This run uses the ASAP7 PDK with modified .lib files. The gates' delay, capacitance and power values were changed, so the results differ from those of the original ASAP7. The other PDK files (.lef, .gds, wire RC) are unchanged.

File: src/rtl/wrap_counter_pkg.sv
// Shared calendar-field constants and small helpers for wrap_counter and its callers.
// Each field is a MIN/MAX/RESET triple passed to wrap_counter as parameters.
package wrap_counter_pkg;

    localparam int SEC_MIN     = 0;
    localparam int SEC_MAX     = 59;
    localparam int SEC_RESET   = 0;

    localparam int MIN_MIN     = 0;
    localparam int MIN_MAX     = 59;
    localparam int MIN_RESET   = 0;

    localparam int HOUR_MIN    = 0;
    localparam int HOUR_MAX    = 23;
    localparam int HOUR_RESET  = 0;

    localparam int DAY_MIN     = 1;
    localparam int DAY_MAX     = 31;
    localparam int DAY_RESET   = 1;

    localparam int MONTH_MIN   = 1;
    localparam int MONTH_MAX   = 12;
    localparam int MONTH_RESET = 1;

    localparam int YEAR_MIN    = 1;
    localparam int YEAR_MAX    = 60;
    localparam int YEAR_RESET  = 1;

    // One field description, handy for display code that walks all fields.
    typedef struct packed {
        logic [15:0] min_val;
        logic [15:0] max_val;
        logic [15:0] reset_val;
    } field_cfg_t;

    localparam field_cfg_t SEC_CFG   = '{16'(SEC_MIN),   16'(SEC_MAX),   16'(SEC_RESET)};
    localparam field_cfg_t MIN_CFG   = '{16'(MIN_MIN),   16'(MIN_MAX),   16'(MIN_RESET)};
    localparam field_cfg_t HOUR_CFG  = '{16'(HOUR_MIN),  16'(HOUR_MAX),  16'(HOUR_RESET)};
    localparam field_cfg_t DAY_CFG   = '{16'(DAY_MIN),   16'(DAY_MAX),   16'(DAY_RESET)};
    localparam field_cfg_t MONTH_CFG = '{16'(MONTH_MIN), 16'(MONTH_MAX), 16'(MONTH_RESET)};
    localparam field_cfg_t YEAR_CFG  = '{16'(YEAR_MIN),  16'(YEAR_MAX),  16'(YEAR_RESET)};

    // What the counter does in a given cycle, in priority order below clear.
    typedef enum logic [2:0] {
        ACT_HOLD,
        ACT_LOAD,
        ACT_LOAD_ERR,
        ACT_UP,
        ACT_DOWN,
        ACT_CLAMP
    } step_act_e;

    function automatic longint pow10(input int n);
        longint p;
        p = 1;
        for (int i = 0; i < n; i++) begin
            p = p * 10;
        end
        return p;
    endfunction

endpackage

File: src/rtl/wrap_counter_if.sv
// Control/status bundle of one wrap_counter field; master drives requests, slave is the counter.
interface wrap_counter_if #(
    parameter int WIDTH  = 6,
    parameter int DIGITS = 2
);
    logic                  load;
    logic [WIDTH-1:0]      data;
    logic                  tick;
    logic                  down;
    logic [WIDTH-1:0]      limit;
    logic                  oe;
    logic [WIDTH-1:0]      value;
    logic [WIDTH-1:0]      databus;
    logic [4*DIGITS-1:0]   bcd;
    logic                  carry;
    logic                  borrow;
    logic                  load_err;

    modport master (
        output load, data, tick, down, limit, oe,
        input  value, databus, bcd, carry, borrow, load_err
    );

    modport slave (
        input  load, data, tick, down, limit, oe,
        output value, databus, bcd, carry, borrow, load_err
    );
endinterface

File: src/rtl/wrap_counter_bin2bcd.sv
// Combinational binary-to-BCD converter (double dabble); digit 0 sits in bcd[3:0].
module bin2bcd #(
    parameter int WIDTH  = 6,
    parameter int DIGITS = 2
) (
    input  logic [WIDTH-1:0]    bin,
    output logic [4*DIGITS-1:0] bcd
);

    localparam int SW = 4 * DIGITS + WIDTH;

    function automatic logic [4*DIGITS-1:0] dabble(input logic [WIDTH-1:0] b);
        logic [SW-1:0] sr;
        sr = '0;
        sr[WIDTH-1:0] = b;
        for (int i = 0; i < WIDTH; i++) begin
            // Pre-correct any digit >= 5 so the following shift carries correctly.
            for (int d = 0; d < DIGITS; d++) begin
                if (sr[WIDTH + 4*d +: 4] >= 4'd5) begin
                    sr[WIDTH + 4*d +: 4] = sr[WIDTH + 4*d +: 4] + 4'd3;
                end
            end
            sr = sr << 1;
        end
        return sr[WIDTH +: 4*DIGITS];
    endfunction

    always_comb begin
        bcd = dabble(bin);
    end

endmodule

File: src/rtl/wrap_counter.sv
// Generic calendar-field counter: counts MIN_VAL..eff_max up or down, wraps with a
// registered carry/borrow pulse, validates loads and clamps when the dynamic limit drops.
module wrap_counter
    import wrap_counter_pkg::*;
#(
    parameter int WIDTH     = 6,
    parameter int MIN_VAL   = 1,
    parameter int MAX_VAL   = 60,
    parameter int RESET_VAL = 1,
    parameter int USE_LIMIT = 0,
    parameter int DIGITS    = 2
) (
    input  logic         clk,
    input  logic         clear,
    wrap_counter_if.slave bus
);

    if ((MAX_VAL >> WIDTH) != 0) begin : g_err_max_width
        $fatal(1, "wrap_counter: MAX_VAL does not fit in WIDTH bits");
    end
    if (MIN_VAL > MAX_VAL) begin : g_err_min_max
        $fatal(1, "wrap_counter: MIN_VAL exceeds MAX_VAL");
    end
    if (RESET_VAL < MIN_VAL || RESET_VAL > MAX_VAL) begin : g_err_reset
        $fatal(1, "wrap_counter: RESET_VAL outside [MIN_VAL, MAX_VAL]");
    end
    if (pow10(DIGITS) <= longint'(MAX_VAL)) begin : g_err_digits
        $fatal(1, "wrap_counter: DIGITS too small for MAX_VAL");
    end

    localparam logic [WIDTH-1:0] MIN_W   = WIDTH'(MIN_VAL);
    localparam logic [WIDTH-1:0] MAX_W   = WIDTH'(MAX_VAL);
    localparam logic [WIDTH-1:0] RESET_W = WIDTH'(RESET_VAL);

    logic [WIDTH-1:0] value_q, value_d;
    logic             carry_q, carry_d;
    logic             borrow_q, borrow_d;
    logic             load_err_q, load_err_d;

    logic [WIDTH-1:0] lim_clip;
    logic [WIDTH-1:0] lim_floor;
    logic [WIDTH-1:0] eff_max;
    logic             data_below_min;
    logic             load_ok;
    step_act_e        act;

    assign lim_clip = (bus.limit < MAX_W) ? bus.limit : MAX_W;

    // With MIN_VAL = 0 the lower-bound checks are vacuous, so they are left out entirely.
    if (MIN_VAL > 0) begin : g_min_pos
        assign data_below_min = (bus.data < MIN_W);
        assign lim_floor      = (lim_clip < MIN_W) ? MIN_W : lim_clip;
    end else begin : g_min_zero
        assign data_below_min = 1'b0;
        assign lim_floor      = lim_clip;
    end

    assign eff_max = (USE_LIMIT != 0) ? lim_floor : MAX_W;
    assign load_ok = !data_below_min && (bus.data <= eff_max);

    always_comb begin
        act = ACT_HOLD;
        if (bus.load) begin
            act = load_ok ? ACT_LOAD : ACT_LOAD_ERR;
        end else if (bus.tick) begin
            act = bus.down ? ACT_DOWN : ACT_UP;
        end else if (value_q > eff_max) begin
            act = ACT_CLAMP;
        end
    end

    always_comb begin
        value_d    = value_q;
        carry_d    = 1'b0;
        borrow_d   = 1'b0;
        load_err_d = 1'b0;
        case (act)
            ACT_LOAD:     value_d = bus.data;
            ACT_LOAD_ERR: load_err_d = 1'b1;
            ACT_UP: begin
                // >= rather than == so a value left above a freshly lowered limit still wraps.
                if (value_q >= eff_max) begin
                    value_d = MIN_W;
                    carry_d = 1'b1;
                end else begin
                    value_d = value_q + WIDTH'(1);
                end
            end
            ACT_DOWN: begin
                if (value_q <= MIN_W) begin
                    value_d  = eff_max;
                    borrow_d = 1'b1;
                end else begin
                    value_d = value_q - WIDTH'(1);
                end
            end
            ACT_CLAMP:    value_d = eff_max;
            default:      value_d = value_q;
        endcase
    end

    always_ff @(posedge clk) begin
        if (clear) begin
            value_q    <= RESET_W;
            carry_q    <= 1'b0;
            borrow_q   <= 1'b0;
            load_err_q <= 1'b0;
        end else begin
            value_q    <= value_d;
            carry_q    <= carry_d;
            borrow_q   <= borrow_d;
            load_err_q <= load_err_d;
        end
    end

    assign bus.value    = value_q;
    assign bus.carry    = carry_q;
    assign bus.borrow   = borrow_q;
    assign bus.load_err = load_err_q;
    assign bus.databus  = bus.oe ? value_q : '0;

    logic [4*DIGITS-1:0] bcd_w;

    bin2bcd #(
        .WIDTH  (WIDTH),
        .DIGITS (DIGITS)
    ) u_bin2bcd (
        .bin (value_q),
        .bcd (bcd_w)
    );

    assign bus.bcd = bcd_w;

endmodule

File: src/flat_wrapper.sv
// flat-port wrapper written by rule: the top's interface ports become plain ports
module wrap_counter_flat import wrap_counter_pkg::*;
#(
    parameter int WIDTH     = 6,
    parameter int MIN_VAL   = 1,
    parameter int MAX_VAL   = 60,
    parameter int RESET_VAL = 1,
    parameter int USE_LIMIT = 0,
    parameter int DIGITS    = 2
)
  (clk, clear, bus_load, bus_data, bus_tick, bus_down, bus_limit, bus_oe, bus_value, bus_databus, bus_bcd, bus_carry, bus_borrow, bus_load_err);
  wrap_counter_if #(.WIDTH(WIDTH), .DIGITS(DIGITS)) bus_i ();
  input  logic clk;
  input  logic clear;
  input wire logic [$bits(bus_i.load)-1:0] bus_load;
  input wire logic [$bits(bus_i.data)-1:0] bus_data;
  input wire logic [$bits(bus_i.tick)-1:0] bus_tick;
  input wire logic [$bits(bus_i.down)-1:0] bus_down;
  input wire logic [$bits(bus_i.limit)-1:0] bus_limit;
  input wire logic [$bits(bus_i.oe)-1:0] bus_oe;
  output wire logic [$bits(bus_i.value)-1:0] bus_value;
  output wire logic [$bits(bus_i.databus)-1:0] bus_databus;
  output wire logic [$bits(bus_i.bcd)-1:0] bus_bcd;
  output wire logic [$bits(bus_i.carry)-1:0] bus_carry;
  output wire logic [$bits(bus_i.borrow)-1:0] bus_borrow;
  output wire logic [$bits(bus_i.load_err)-1:0] bus_load_err;
  assign bus_i.load = bus_load;
  assign bus_i.data = bus_data;
  assign bus_i.tick = bus_tick;
  assign bus_i.down = bus_down;
  assign bus_i.limit = bus_limit;
  assign bus_i.oe = bus_oe;
  assign bus_value = bus_i.value;
  assign bus_databus = bus_i.databus;
  assign bus_bcd = bus_i.bcd;
  assign bus_carry = bus_i.carry;
  assign bus_borrow = bus_i.borrow;
  assign bus_load_err = bus_i.load_err;
  wrap_counter #(.WIDTH(WIDTH), .MIN_VAL(MIN_VAL), .MAX_VAL(MAX_VAL), .RESET_VAL(RESET_VAL), .USE_LIMIT(USE_LIMIT), .DIGITS(DIGITS)) u_core (.clk(clk), .clear(clear), .bus(bus_i));
endmodule
File: config.mk
export PLATFORM = asap7
export DESIGN_NAME = wrap_counter_flat
export DESIGN_NICKNAME = d
export VERILOG_FILES = /design/src/rtl/wrap_counter_pkg.sv /design/src/rtl/wrap_counter_if.sv /design/src/rtl/wrap_counter_bin2bcd.sv /design/src/rtl/wrap_counter.sv /design/src/flat_wrapper.sv
export SDC_FILE = /design/constraint.sdc
export NUM_CORES = 1
export LEC_CHECK = 0
export ABC_AREA = 1
export BUFFER_PORTS_ARGS = -buffer_cell BUFx2_ASAP7_75t_R
export CAP_MARGIN = 20
export CORE_UTILIZATION = 57
export CORNER = TC
export DETAILED_ROUTE_END_ITERATION = 10
export PLACE_DENSITY = 0.95
export SYNTH_ARGS = -nofsm -noshare
export SYNTH_HDL_FRONTEND = slang
export SYNTH_SLANG_ARGS = --single-unit
export TC_NLDM_LIB_FILES = /design/modified/asap7sc7p5t_AO_RVT_TT_nldm_211120.lib /design/modified/asap7sc7p5t_INVBUF_RVT_TT_nldm_220122.lib /design/modified/asap7sc7p5t_OA_RVT_TT_nldm_211120.lib /design/modified/asap7sc7p5t_SIMPLE_RVT_TT_nldm_211120.lib /design/modified/asap7sc7p5t_SEQ_RVT_TT_nldm_220123.lib
File: constraint.sdc
# times in ps, capacitances in fF
create_clock -name clk -period 576 [get_ports clk]
set_clock_uncertainty 20 [all_clocks]
set_input_delay 115.2 -clock clk [delete_from_list [all_inputs] [get_ports clk]]
set_output_delay 115.2 -clock clk [all_outputs]
set_load 0.5 [all_outputs]
File: asap7_excerpts/config.mk
# Excerpt of asap7/config.mk
# A value set with ?= is a default, which the design's own settings replace.
export DONT_USE_CELLS          = *x1p*_ASAP7* *xp*_ASAP7*
export DONT_USE_CELLS          += SDF* ICG*
export IO_PLACER_H             ?= M4
export IO_PLACER_V             ?= M5
export MIN_ROUTING_LAYER       ?= M2
export MIN_CLK_ROUTING_LAYER   ?= M4
export MAX_ROUTING_LAYER       ?= M7
File: asap7_excerpts/tech.lef
# Excerpt of asap7/lef/asap7_tech_1x_201209.lef
LAYER M2
  TYPE ROUTING ;
  DIRECTION HORIZONTAL ;
  WIDTH 0.018 ;
  PITCH 0.045 0.036 ;
END M2
LAYER M3
  TYPE ROUTING ;
  DIRECTION VERTICAL ;
  PITCH 0.036 ;
  WIDTH 0.018 ;
END M3
LAYER M4
  TYPE ROUTING ;
  DIRECTION HORIZONTAL ;
  PITCH 0.048 ;
  WIDTH 0.024 ;
END M4
LAYER M5
  TYPE ROUTING ;
  DIRECTION VERTICAL ;
  PITCH 0.048 ;
  WIDTH 0.024 ;
END M5
LAYER M6
  TYPE ROUTING ;
  DIRECTION HORIZONTAL ;
  PITCH 0.064 ;
  WIDTH 0.032 ;
END M6
LAYER M7
  TYPE ROUTING ;
  DIRECTION VERTICAL ;
  PITCH 0.064 ;
  WIDTH 0.032 ;
  TYPE ROUTING ;
  DIRECTION VERTICAL ;
END M7
# Excerpt of asap7/lef/asap7sc7p5t_28_R_1x_220121a.lef
SITE asap7sc7p5t
  CLASS CORE ;
  SIZE 0.054 BY 0.270 ;
END asap7sc7p5t
File: asap7_excerpts/setRC.tcl
# Excerpt of asap7/setRC.tcl
# Resistance in kohm and capacitance in fF, per um of wire. Final timing uses extracted values instead.
set_layer_rc -layer M2 -resistance 4.62311E-02 -capacitance 1.84542E-01
set_layer_rc -layer M3 -resistance 3.63251E-02 -capacitance 1.53955E-01
set_layer_rc -layer M4 -resistance 2.03083E-02 -capacitance 1.89434E-01
set_layer_rc -layer M5 -resistance 1.93005E-02 -capacitance 1.71593E-01
set_layer_rc -layer M6 -resistance 1.18619E-02 -capacitance 1.76146E-01
set_layer_rc -layer M7 -resistance 1.25311E-02 -capacitance 1.47030E-01
set_wire_rc -signal -resistance 3.23151E-02 -capacitance 1.73323E-01
set_wire_rc -clock -resistance 5.13971E-02 -capacitance 1.44549E-01
File: asap7_excerpts/modified/cells.lib
/* modified .lib: these are not the original PDK's values */
/* An excerpt, not the whole library; the values are the modified ones that the flow read. It holds,
   for a selection of cell families, the type with the most total area after synthesis of the first
   run. It also covers part of the worst setup path after synthesis of the first run. Some of that
   path's arcs have their delay table, with only the index points near the path's slews and loads.
   Of an arc's conditions, only those that set its delay on the path are kept. Further tables are
   examples, with their first few index points only. All files have the units and conditions of the
   first. Everything else is left out. */
/* /design/modified/asap7sc7p5t_AO_RVT_TT_nldm_211120.lib (modified) */
library (asap7sc7p5t_AO_RVT_TT_nldm_211120) {
  delay_model : table_lookup;
  capacitive_load_unit (1,ff);
  leakage_power_unit : "1pW";
  time_unit : "1ps";
  voltage_unit : "1V";
  nom_voltage : 0.7;
  lu_table_template (delay_template_7x7_x1) {
    variable_1 : input_net_transition;
    variable_2 : total_output_net_capacitance;
  }
  cell (AOI21x1_ASAP7_75t_R) {
    area : 0.11664;
    leakage_power () {
      value : 165.047;
    }
    pin (Y) {
      direction : output;
      function : "(!A1 * !B) + (!A2 * !B)";
      max_capacitance : 23.04;
      timing () {
        related_pin : "B";
        timing_sense : negative_unate;
        timing_type : combinational;
        when : "(A1 * !A2)";
        cell_rise (delay_template_7x7_x1) {
          index_1 ("10, 20, 40");
          index_2 ("1.44, 2.88, 5.76");
          values ( \
            "17.9342, 24.9024, 38.5843", \
            "21.8662, 28.7544, 42.4813", \
            "28.4166, 36.706, 50.6367" \
          );
        }
      }
    }
    pin (A1) {
      direction : input;
      capacitance : 1.07914;
    }
    pin (A2) {
      direction : input;
      capacitance : 0.93439;
    }
    pin (B) {
      direction : input;
      capacitance : 1.10034;
    }
  }
}
/* /design/modified/asap7sc7p5t_INVBUF_RVT_TT_nldm_220122.lib (modified) */
library (asap7sc7p5t_INVBUF_RVT_TT_nldm_211120) {
  lu_table_template (delay_template_7x7_x1) {
    variable_1 : input_net_transition;
    variable_2 : total_output_net_capacitance;
  }
  cell (BUFx12f_ASAP7_75t_R) {
    area : 0.26244;
    leakage_power () {
      value : 589.352;
    }
    pin (Y) {
      direction : output;
      function : "A";
      max_capacitance : 368.64;
      timing () {
        related_pin : "A";
        timing_sense : positive_unate;
        timing_type : combinational;
        cell_rise (delay_template_7x7_x1) {
          index_1 ("20, 40, 80");
          index_2 ("5.76, 11.52");
          values ( \
            "19.3862, 21.8569", \
            "24.0595, 26.5943", \
            "30.4828, 33.1233" \
          );
        }
      }
    }
    pin (A) {
      direction : input;
      capacitance : 2.38974;
    }
  }
  cell (INVx1_ASAP7_75t_R) {
    area : 0.04374;
    leakage_power () {
      value : 50.1356;
    }
    pin (Y) {
      direction : output;
      function : "!A";
      max_capacitance : 46.08;
    }
    pin (A) {
      direction : input;
      capacitance : 0.712917;
    }
  }
  cell (INVx2_ASAP7_75t_R) {
    area : 0.05832;
    pin (Y) {
      direction : output;
      function : "!A";
      max_capacitance : 92.16;
      timing () {
        related_pin : "A";
        timing_sense : negative_unate;
        timing_type : combinational;
        cell_fall (delay_template_7x7_x1) {
          index_1 ("10, 20");
          index_2 ("1.44, 2.88");
          values ( \
            "10.8915, 14.6607", \
            "14.2967, 19.3363" \
          );
        }
      }
    }
    pin (A) {
      direction : input;
      capacitance : 1.37173;
    }
  }
  cell (INVx8_ASAP7_75t_R) {
    area : 0.1458;
    pin (Y) {
      direction : output;
      function : "!A";
      max_capacitance : 368.64;
      timing () {
        related_pin : "A";
        timing_sense : negative_unate;
        timing_type : combinational;
        cell_fall (delay_template_7x7_x1) {
          index_1 ("10, 20, 40");
          index_2 ("5.76, 11.52, 23.04");
          values ( \
            "11.3799, 15.2385, 22.5257", \
            "14.8211, 19.8565, 27.6434", \
            "19.3339, 26.3229, 36.809" \
          );
        }
      }
    }
    pin (A) {
      direction : input;
      capacitance : 5.30216;
    }
  }
}
/* /design/modified/asap7sc7p5t_OA_RVT_TT_nldm_211120.lib (modified) */
library (asap7sc7p5t_OA_RVT_TT_nldm_211120) {
  lu_table_template (delay_template_7x7_x1) {
    variable_1 : input_net_transition;
    variable_2 : total_output_net_capacitance;
  }
  power_lut_template (power_template_7x7_x1) {
    variable_1 : input_transition_time;
    variable_2 : total_output_net_capacitance;
  }
  cell (OAI21x1_ASAP7_75t_R) {
    area : 0.11664;
    leakage_power () {
      value : 196.119;
    }
    pin (Y) {
      direction : output;
      function : "(!A1 * !A2) + (!B)";
      max_capacitance : 46.08;
      timing () {
        related_pin : "A1";
        timing_sense : negative_unate;
        timing_type : combinational;
        cell_rise (delay_template_7x7_x1) {
          index_1 ("5, 10");
          index_2 ("0.72, 1.44, 2.88");
          values ( \
            "11.9847, 15.2904, 21.8512", \
            "13.7444, 17.0833, 23.6855" \
          );
        }
      }
      internal_power () {
        related_pin : "B";
        when : "(!A1 * A2)";
        rise_power (power_template_7x7_x1) {
          index_1 ("5, 10, 20");
          index_2 ("0.72, 1.44, 2.88");
          values ( \
            "0.312815, 0.316175, 0.321573", \
            "0.303703, 0.309788, 0.312", \
            "0.299743, 0.301522, 0.308537" \
          );
        }
      }
    }
    pin (A1) {
      direction : input;
      capacitance : 1.0679;
    }
    pin (A2) {
      direction : input;
      capacitance : 0.914397;
    }
    pin (B) {
      direction : input;
      capacitance : 1.20066;
    }
  }
}
/* /design/modified/asap7sc7p5t_SIMPLE_RVT_TT_nldm_211120.lib (modified) */
library (asap7sc7p5t_SIMPLE_RVT_TT_nldm_211120) {
  lu_table_template (delay_template_7x7_x1) {
    variable_1 : input_net_transition;
    variable_2 : total_output_net_capacitance;
  }
  power_lut_template (power_template_7x7_x1) {
    variable_1 : input_transition_time;
    variable_2 : total_output_net_capacitance;
  }
  cell (AND3x1_ASAP7_75t_R) {
    area : 0.08748;
    leakage_power () {
      value : 85.646;
    }
    pin (Y) {
      direction : output;
      function : "(A * B * C)";
      max_capacitance : 46.08;
      timing () {
        related_pin : "A";
        timing_sense : positive_unate;
        timing_type : combinational;
        cell_rise (delay_template_7x7_x1) {
          index_1 ("5, 10");
          index_2 ("0.72, 1.44, 2.88");
          values ( \
            "17.7416, 20.8053, 26.0449", \
            "18.7912, 21.8932, 27.0726" \
          );
        }
      }
    }
    pin (A) {
      direction : input;
      capacitance : 0.483599;
    }
    pin (B) {
      direction : input;
      capacitance : 0.453472;
    }
    pin (C) {
      direction : input;
      capacitance : 0.452878;
    }
  }
  cell (NAND2x1_ASAP7_75t_R) {
    area : 0.08748;
    leakage_power () {
      value : 84.849;
    }
    pin (Y) {
      direction : output;
      function : "(!A) + (!B)";
      max_capacitance : 46.08;
      timing () {
        related_pin : "A";
        timing_sense : negative_unate;
        timing_type : combinational;
        cell_rise (delay_template_7x7_x1) {
          index_1 ("5, 10, 20");
          index_2 ("0.72, 1.44");
          values ( \
            "14.5279, 18.6778", \
            "16.9295, 21.2156", \
            "22.051, 26.2563" \
          );
        }
      }
    }
    pin (A) {
      direction : input;
      capacitance : 1.00999;
    }
    pin (B) {
      direction : input;
      capacitance : 1.01014;
    }
  }
  cell (NOR2x1_ASAP7_75t_R) {
    area : 0.08748;
    leakage_power () {
      value : 62.3677;
    }
    pin (Y) {
      direction : output;
      function : "(!A * !B)";
      max_capacitance : 46.08;
      timing () {
        related_pin : "A";
        timing_sense : negative_unate;
        timing_type : combinational;
        cell_rise (delay_template_7x7_x1) {
          index_1 ("10, 20, 40, 80");
          index_2 ("0.72, 1.44");
          values ( \
            "10.7035, 13.51", \
            "13.0728, 16.1957", \
            "16.2322, 19.994", \
            "20.2249, 25.2129" \
          );
        }
      }
      internal_power () {
        related_pin : "B";
        rise_power (power_template_7x7_x1) {
          index_1 ("5, 10, 20");
          index_2 ("0.72, 1.44, 2.88");
          values ( \
            "0.237204, 0.241853, 0.245194", \
            "0.229684, 0.236837, 0.238821", \
            "0.22452, 0.228332, 0.232567" \
          );
        }
      }
    }
    pin (A) {
      direction : input;
      capacitance : 0.771047;
    }
    pin (B) {
      direction : input;
      capacitance : 0.783229;
    }
  }
  cell (NOR2x2_ASAP7_75t_R) {
    area : 0.1458;
    pin (Y) {
      direction : output;
      function : "(!A * !B)";
      max_capacitance : 92.16;
      timing () {
        related_pin : "B";
        timing_sense : negative_unate;
        timing_type : combinational;
        cell_fall (delay_template_7x7_x1) {
          index_1 ("10, 20");
          index_2 ("1.44, 2.88");
          values ( \
            "8.89885, 11.2807", \
            "11.4497, 14.4967" \
          );
        }
      }
    }
    pin (A) {
      direction : input;
      capacitance : 1.48671;
    }
    pin (B) {
      direction : input;
      capacitance : 1.57914;
    }
  }
  cell (OR3x1_ASAP7_75t_R) {
    area : 0.08748;
    leakage_power () {
      value : 130.398;
    }
    pin (Y) {
      direction : output;
      function : "(A) + (B) + (C)";
      max_capacitance : 46.08;
      timing () {
        related_pin : "A";
        timing_sense : positive_unate;
        timing_type : combinational;
        cell_rise (delay_template_7x7_x1) {
          index_1 ("5, 10");
          index_2 ("0.72, 1.44, 2.88");
          values ( \
            "15.5665, 19.147, 25.9514", \
            "17.5271, 21.1008, 27.916" \
          );
        }
      }
    }
    pin (A) {
      direction : input;
      capacitance : 0.609254;
    }
    pin (B) {
      direction : input;
      capacitance : 0.569654;
    }
    pin (C) {
      direction : input;
      capacitance : 0.569948;
    }
  }
  cell (TIELOx1_ASAP7_75t_R) {
    area : 0.04374;
    leakage_power () {
      value : 2.31783;
    }
    pin (L) {
      direction : output;
      function : "0";
    }
  }
  cell (XOR2x1_ASAP7_75t_R) {
    area : 0.17496;
    leakage_power () {
      value : 264.561;
    }
    pin (Y) {
      direction : output;
      function : "(A * !B) + (!A * B)";
      max_capacitance : 46.08;
      timing () {
        related_pin : "A";
        timing_sense : positive_unate;
        timing_type : combinational;
        when : "!B";
        cell_rise (delay_template_7x7_x1) {
          index_1 ("5, 10");
          index_2 ("0.72, 1.44");
          values ( \
            "21.1431, 25.021", \
            "23.2463, 27.0482" \
          );
        }
      }
    }
    pin (A) {
      direction : input;
      capacitance : 1.30634;
    }
    pin (B) {
      direction : input;
      capacitance : 1.30942;
    }
  }
}
/* /design/modified/asap7sc7p5t_SEQ_RVT_TT_nldm_220123.lib (modified) */
library (asap7sc7p5t_SEQ_RVT_TT_nldm_220123) {
  lu_table_template (delay_template_7x7) {
    variable_1 : input_net_transition;
    variable_2 : total_output_net_capacitance;
  }
  power_lut_template (passive_power_template_7x1) {
    variable_1 : input_transition_time;
  }
  cell (DFFHQNx1_ASAP7_75t_R) {
    area : 0.2916;
    leakage_power () {
      value : 234.332;
    }
    pin (QN) {
      direction : output;
      function : "IQN";
      max_capacitance : 46.08;
      timing () {
        related_pin : "CLK";
        timing_sense : non_unate;
        timing_type : rising_edge;
        cell_rise (delay_template_7x7) {
          index_1 ("5, 10, 20");
          index_2 ("1.44, 2.88");
          values ( \
            "41.9244, 48.3529", \
            "43.3267, 49.7565", \
            "45.967, 52.3961" \
          );
        }
      }
    }
    pin (CLK) {
      direction : input;
      capacitance : 0.50322;
      internal_power () {
        when : "(!D * !QN)";
        fall_power (passive_power_template_7x1) {
          index_1 ("5, 10, 20");
          values ( \
            "0.367256, 0.365059, 0.361284" \
          );
        }
      }
    }
    pin (D) {
      direction : input;
      capacitance : 0.592351;
    }
    ff (IQN,IQNN) {
      clocked_on : "CLK";
      next_state : "!D";
    }
  }
}
Results with the modified .lib:
### Cells and area after synthesis of the first run, for the excerpt's cell types

Cells by type:

| cell type | count | area (sq um) |
|---|---|---|
| NOR2x1 | 44 | 3.849 |
| DFFHQNx1 | 9 | 2.624 |
| OAI21x1 | 13 | 1.516 |
| INVx1 | 28 | 1.225 |
| AND3x1 | 12 | 1.050 |
| NOR2x2 | 7 | 1.021 |
| BUFx12f | 3 | 0.787 |
| AOI21x1 | 5 | 0.583 |
| INVx8 | 3 | 0.437 |
| XOR2x1 | 2 | 0.350 |
| NAND2x1 | 3 | 0.262 |
| INVx2 | 2 | 0.117 |
| OR3x1 | 1 | 0.087 |
| TIELOx1 | 1 | 0.044 |
| types not in the excerpt (16) | 35 | 4.330 |
| total | 168 | 18.283 |

### Worst setup path after synthesis of the first run, arc by arc

No wires, ideal clock.

| launch | value |
|---|---|
| kind | register to output |
| clock arrival at the launching flip-flop | 0.0 ps |

Arc by arc:

| cell type | arc | transitions | input slew (ps) | load (fF) | cell delay (ps) | output arrival (ps) |
|---|---|---|---|---|---|---|
| DFFHQNx1 | CLK->QN | rise->rise | 0.0 | 2.39 | 44.8 | 44.8 |
| BUFx12f | A->Y | rise->rise | 26.7 | 9.34 | 22.5 | 67.3 |
| INVx8 | A->Y | rise->fall | 12.2 | 4.48 | 11.2 | 78.5 |
| NOR2x2 | B->Y | fall->rise | 10.9 | 2.13 | 11.2 | 89.7 |
| NOR2x2 | B->Y | rise->fall | 14.2 | 2.29 | 11.5 | 101.2 |
| INVx1 | A->Y | fall->rise | 15.1 | 0.78 | 15.6 | 116.8 |
| NOR2x1 | B->Y | rise->fall | 17.4 | 1.10 | 12.2 | 129.0 |
| AOI21x1 | B->Y | fall->rise | 17.4 | 1.91 | 23.1 | 152.1 |
| INVx1 | A->Y | rise->fall | 30.4 | 2.32 | 28.8 | 180.9 |
| NOR2x1 | A->Y | fall->rise | 33.0 | 0.78 | 15.4 | 196.4 |
| NOR2x1 | B->Y | rise->fall | 14.6 | 0.78 | 10.2 | 206.5 |
| NOR2x1 | B->Y | fall->rise | 13.2 | 1.37 | 13.0 | 219.6 |
| INVx2 | A->Y | rise->fall | 16.9 | 0.50 | 10.2 | 229.8 |

| end of the path | value |
|---|---|
| arrival | 229.8 ps |
| data required time | 440.8 ps |
| setup slack | 211.0 ps |

Results with the modified .lib:
==> flow_metrics.tcl, run 1 <==
set metrics [dict create \
    switchingPower_uw 31.6 \
    rsz0062_at_grt "false" \
    switching_share 0.442 \
    yosysUniqueCellTypes 30 \
    p_comb_frac 0.554 \
    post-route-min-period_ps 474 \
    pwr-share-clk 0.200 \
    intPower_uw 39.9 \
    die-area_sq_um 58.7 \
    fill_cells 173 \
    drive_gt1_frac 0.348 \
    status "finished, final reports clean" \
    grt_pass1_wl_um 520 \
    crit_path_cell_trace "INVx8, OAI21x1, NOR2x2, NOR3x1, NOR2x1, XOR2x1, NOR2x1, NOR2x1, INVx2, BUFx2" \
    yosysSeqAreaShare 0.144 \
    fin_util 0.690 \
    seq_area_sq_um 2.62 \
    cts-root-buf "BUFx2" \
    synth_area_leaders "NOR2x1 (21%), DFFHQNx1 (14%), OAI21x1 (8.3%)" \
    power.share.sequential 0.245 \
    critPathTopFamily "simple AND/OR/NAND/NOR gates" \
    cts_max_level 1 \
    final.setup.tns_ps 0 \
    cts_hold_buf 0 \
    wl_per_cell_um 1.26 \
    syn_area_sq_um 18.3 \
    p_leak_nw 15.8 \
    ctsResizeCount 0 \
    place_inst 234 \
    drt_first_pass_iters 2 \
    die_h_um 7.66 \
    finalCritPeriodShare 0.823 \
    tightestPinTransition_ps 110 \
    drt.antenna.violating_nets 0 \
    grt_max_degree 11 \
    routed_via_density 5.53 \
    crit_required_ps 441 \
    synthFlopType "DFFHQNx1" \
    finalSetupViolCount 0 \
    port_buffers 33 \
    multi_input_area_sq_um 12.3 \
    boundaryPins 41 \
    hold_class "flip-flop to flip-flop" \
    synth_fa_ha_area_frac 0 \
    ys_ff_latch 9 \
    slowest_delay_ps 87 \
    yosys_warnings 1 \
    yosysTopAreaCell "NOR2x1" \
    worstSetupPathType "flip-flop to output pin" \
    cp-end-kind "output pin" \
    clkLatencyLatePin_ps 37 \
    rows 20 \
    finalNetCount 217 \
    postCtsSetupBuffers 0 \
    synth_comb_area_leader "simple AND/OR/NAND/NOR gates" \
    postSynthCellCount 168 \
    slew_headroom 0.656 \
    final_hold_viol_count 0 \
    initial_core_util 0.603 \
    layout.cells.non_filler 238 \
    critical_path.most_common_cell "NOR2x1" \
    syn-num-nets 186 \
    worst-r2r-setup-slack_ps 260 \
    startpoint_type "flip-flop" \
    postSynth.asyncResetShare 0 \
    cp.arrival_ps 339 \
    fmax_mhz 2110 \
    design.core.area_sq_um 30.3 \
    die_width_um 7.66 \
    synth.avg_cell_area_sq_um 0.109 \
    grt_pass1_vias 1296 \
    drt_iter0_markers 20 \
    cts_sinks 9 \
    synth_top_area_share 0.211 \
    grt-ovfl-total 0 \
    cp_num_buf_inv 3 \
    place.gp.congestion 0.487 \
    synth-simple-area-share 0.474 \
    clk_path_buf_depth 2 \
    antenna_cells 0 \
    cts_buffers 3 \
    maxCapViolCount 0 \
    synth-compound-area-share 0.164 \
    path_max_fanout 10 \
    power_density_nw_per_um2 3420 \
    track_usage 0.0670 \
    finalMaxSlewViolations 0 \
    route.detailed.drc 0 \
    synth_xor_area_frac 0.0367 \
    vias 1316 \
    cts_tree "done" \
    cp_slowest_cell "DFFHQNx1" \
    cts.clk_slew.worst_paths_ps 17 \
    peakVddDrop_v 0.00218 \
    whs_ps 71.9 \
    area_delta_synth_final_pct 14.4 \
    place_hpwl_um 260 \
    wl_um 301 \
    yosys-top-cells-count "NOR2x1 (44), INVx1 (28), OAI21x1 (13)" \
    synth.most_common_cell "NOR2x1" \
]
## path summary, 6_finish.rpt
kind | startpoint | to | cells past startpoint
worst max register to register | u_core.bus.value[3]$_SDFFE_PP0P_ | u_core.bus.value[0]$_SDFFE_PP1P_ | 7
worst min register to register | u_core.bus.value[1]$_SDFFE_PP0P_ | u_core.bus.borrow$_SDFF_PP0_ | 2
worst max-delay path | u_core.bus.value[3]$_SDFFE_PP0P_ | bus_bcd[2] | 10
worst min-delay path | u_core.bus.value[1]$_SDFFE_PP0P_ | u_core.bus.borrow$_SDFF_PP0_ | 2
## state kept, by name, summed over array words and instances, names as in the netlist
signal	cells
u_core.bus.carry	1
u_core.bus.load_err	1
u_core.bus.borrow	1
u_core.bus.value	6
## cells in the final DEF, fill, tap and decap left out, types with 3 or more instances in the layout
cell	instances
NOR2x2	7
INVx1	28
NOR2x1	44
DFFHQNx1	9
NAND2x1	3
INVx8	3
AND2x2	5
NOR3x1	6
AOI21x1	5
BUFx2	37
OAI21x1	13
AND3x1	12
OA21x2	6
## per-layer routing
| layer | wire length (um) | track usage | vias up |
|---|---|---|---|
| M5 | 13 | 0.0202 | 0 |
| M6 | 0 | 0 | 0 |
| M1 | - | - | 571 |
| M2 | 110 | 0.135 | 666 |
| M4 | 25 | 0.0219 | 20 |
| M3 | 152 | 0.146 | 59 |
| M7 | 0 | 0 | - |
## worst min-delay path, delay by kind of cell (launching register included)
family | cells | cell delay (ps)
DFF | 1 | 56
and+or+nand+nor | 2 | 48
## cell type report
cell class | count | share of cell area
flip-flops and latches | 9 | 0.125
multi-input cells | 116 | 0.590
tie cells | 1 | 0.00209
clock buffers | 4 | 0.0139
inverters | 35 | 0.0976
well taps | 40 | 0.0557
repair buffers | 33 | 0.115
## power by group through the flow
stage               clock network (mW)  registers (mW)  logic, mW
floorplan                            0          0.0143     0.0375
global placement                     0          0.0179     0.0394
detailed placement                   0          0.0179     0.0399
CTS                             0.0144          0.0176     0.0400
global route                    0.0151          0.0177     0.0420
finish                          0.0143          0.0175     0.0397
## per-stage QoR
step | area, sq um | power (mW) | setup slack [ps]
final | 20.9 | 0.0716 | 102
after global routing | 20.9 | 0.0747 | 85.8
after floorplan | 18.3 | 0.0518 | 211
after global placement | 20.6 | 0.0573 | 145
after CTS | 20.9 | 0.0720 | 101
after detailed placement | 20.6 | 0.0578 | 142
## cells by family after synthesis
logic type / count (synthesis)
other: 1
DFF: 9
AOI/OAI and AO/OA: 27
and+or+nand+nor: 85
buffers and inverters: 42
xor gates and xnor gates: 4
(Power assumes the default switching activity.)
==> inputs of run 2 (changes only) <==
--- a/config.mk
+++ b/config.mk
@@ -8,10 +8,10 @@
 export ABC_AREA = 1
 export BUFFER_PORTS_ARGS = -buffer_cell BUFx2_ASAP7_75t_R
 export CAP_MARGIN = 20
-export CORE_UTILIZATION = 57
+export CORE_UTILIZATION = 53
 export CORNER = TC
 export DETAILED_ROUTE_END_ITERATION = 10
-export PLACE_DENSITY = 0.95
+export PLACE_DENSITY = 0.92
 export SYNTH_ARGS = -nofsm -noshare
 export SYNTH_HDL_FRONTEND = slang
 export SYNTH_SLANG_ARGS = --single-unit
==> constraint.sdc (replaced) <==
# times in ps, capacitances in fF
create_clock -name clk -period 478 [get_ports clk]
set_clock_uncertainty 20 [all_clocks]
set_input_delay 95.6 -clock clk [delete_from_list [all_inputs] [get_ports clk]]
set_output_delay 95.6 -clock clk [all_outputs]
set_load 0.5 [all_outputs]
Results with the modified .lib:
==> run 2 against run 1 <==
Compared with the run above:
- routed wire length down 3.3%
- sequential power rose by 18%
- clock power rose by 20%
- sequential cell count unchanged
- core utilization shrank 5.3 points
- first-iteration DRC count down 60%
- power rose by 21%
- global-route usage shrank 0.16 points
- worst setup slack got worse by 76 ps
- largest power group unchanged
==> flow_metrics.tcl, run 2 (synthesis results as in run 1) <==
set metrics [dict create \
    cts-root-buf "BUFx2" \
    wl_per_cell_um 1.21 \
    p_total_uw 86.6 \
    worstSetupPathType "flip-flop to output pin" \
    drt_first_pass_iters 2 \
    whs_ps 56.4 \
    multi_input_area_sq_um 12.3 \
    hp-start "clear" \
    antenna_cells 0 \
    rsz0062_at_grt "false" \
    die_width_um 7.87 \
    largest_reg_flops 6 \
    grt_pass1_wl_um 524 \
    die_h_um 7.87 \
    grt_max_degree 10 \
    place_hpwl_um 261 \
    r2r_cells 8 \
    hold_end "u_core.bus.value[3]$_SDFFE_PP0P_" \
    fill_cells 192 \
    rows 21 \
    cts_max_level 1 \
    r2r-end "u_core.bus.value[0]$_SDFFE_PP1P_" \
    post-route-min-period_ps 453 \
    cts_sinks 9 \
    wl_um 291 \
    worst-r2r-setup-slack_ps 152 \
    clk_path_buf_depth 2 \
    peakVddDrop_v 0.00223 \
    track_usage 0.0653 \
    seq_area_sq_um 2.62 \
    finalMaxSlewViolations 0 \
    boundaryPins 41 \
    status "finished, final reports clean" \
    power_density_nw_per_um2 4110 \
    slew_headroom 0.700 \
    place.gp.congestion 0.463 \
    cts.clk_slew.worst_paths_ps 16 \
    hold_class "input pin to flip-flop" \
    drt.antenna.violating_nets 0 \
    grt_pass1_vias 1301 \
    drive_gt1_frac 0.352 \
    grt-ovfl-total 0 \
    final_hold_viol_count 0 \
    p_leak_nw 15.9 \
    cp-end-kind "output pin" \
    ctsResizeCount 0 \
    layout.cells.non_filler 241 \
    finalNetCount 218 \
    design.core.area_sq_um 33.1 \
    finalCritPeriodShare 0.947 \
    final_cell_mix "NOR2x1 (44), BUFx2 (37), INVx1 (28), OAI21x1 (13), AND3x1 (12)" \
    fmax_mhz 2210 \
    area_delta_synth_final_pct 15.2 \
    startpoint_type "flip-flop" \
    clkLatencyLatePin_ps 37 \
    route.detailed.drc 0 \
    postCtsSetupBuffers 0 \
    die-area_sq_um 62.0 \
    path_max_fanout 9 \
    tightestPinTransition_ps 96.0 \
    hold_depth 2 \
    final.setup.tns_ps 0 \
    cts_buffers 3 \
    layout_commonest_cell "NOR2x1" \
    r2r_start "u_core.bus.value[3]$_SDFFE_PP0P_" \
    cts_hold_buf 0 \
    maxCapViolCount 0 \
    vias 1353 \
    initial_core_util 0.553 \
    drt_iter0_markers 8 \
    crit_required_ps 362 \
    cp.arrival_ps 337 \
    finalSetupViolCount 0 \
    cts_tree "done" \
    routed_via_density 5.61 \
    port_buffers 33 \
    place_inst 237 \
]
==> run 2: cell count changes in the layout (fill, tap and decap cells not counted) <==
cell | before | now
BUFx3 | 0 | 1
==> run 2: layout make-up <==
class / instances / area share
tie cells: 1 / 0.00208
multi-input cells: 116 / 0.586
inverters: 35 / 0.0969
clock buffers: 4 / 0.0138
well taps: 42 / 0.0581
flip-flops and latches: 9 / 0.125
repair buffers: 34 / 0.118
==> run 2: routing by layer <==
metal	global-route usage	up-vias	wire length, um
M3	0.137	72	142
M4	0.0153	25	23
M1	-	573	-
M2	0.136	683	104
M5	0.0303	0	20
M6	0	0	0
M7	0	-	0
==> run 2: per-stage QoR <==
stage | area [sq um] | util | setup slack, ps
after floorplan | 18.3 | - | 133
after global placement | 20.8 | 0.628 | 71.1
after detailed placement | 20.8 | 0.628 | 66.9
after CTS | 21.1 | 0.637 | 25.1
after global routing | 21.1 | 0.637 | 8.67
final | 21.1 | 0.637 | 25.4
==> run 2: worst max-delay path by stage <==
stage                                                 from  depth (start not counted)  slack, ps         end
after floorplan           u_core.bus.value[5]$_SDFFE_PP0P_                         12        133  bus_bcd[2]
after global placement    u_core.bus.value[2]$_SDFFE_PP0P_                         11         71  bus_bcd[2]
after detailed placement  u_core.bus.value[2]$_SDFFE_PP0P_                         11         67  bus_bcd[2]
after CTS                 u_core.bus.value[2]$_SDFFE_PP0P_                         11         25  bus_bcd[2]
after global routing      u_core.bus.value[2]$_SDFFE_PP0P_                         11          9  bus_bcd[2]
final                     u_core.bus.value[2]$_SDFFE_PP0P_                         11         25  bus_bcd[2]
==> run 2: critical path, cell delays in order (launching register included) <==
cell and delay [ps]:
DFFHQNx1 79, INVx8 36, NOR2x2 21, INVx1 18
NOR2x1 13, AOI21x1 26, INVx1 32, NOR2x1 17
NOR2x1 11, NOR2x1 14, INVx2 11, BUFx2 18
==> run 2: report_power, final <==
| part | switching (mW) | internal [mW] |
|---|---|---|
| Combinational | 0.0257 | 0.0230 |
| Clock | 0.00752 | 0.00972 |
| Sequential | 0.00499 | 0.0156 |
| Total | 0.0382 | 0.0483 |
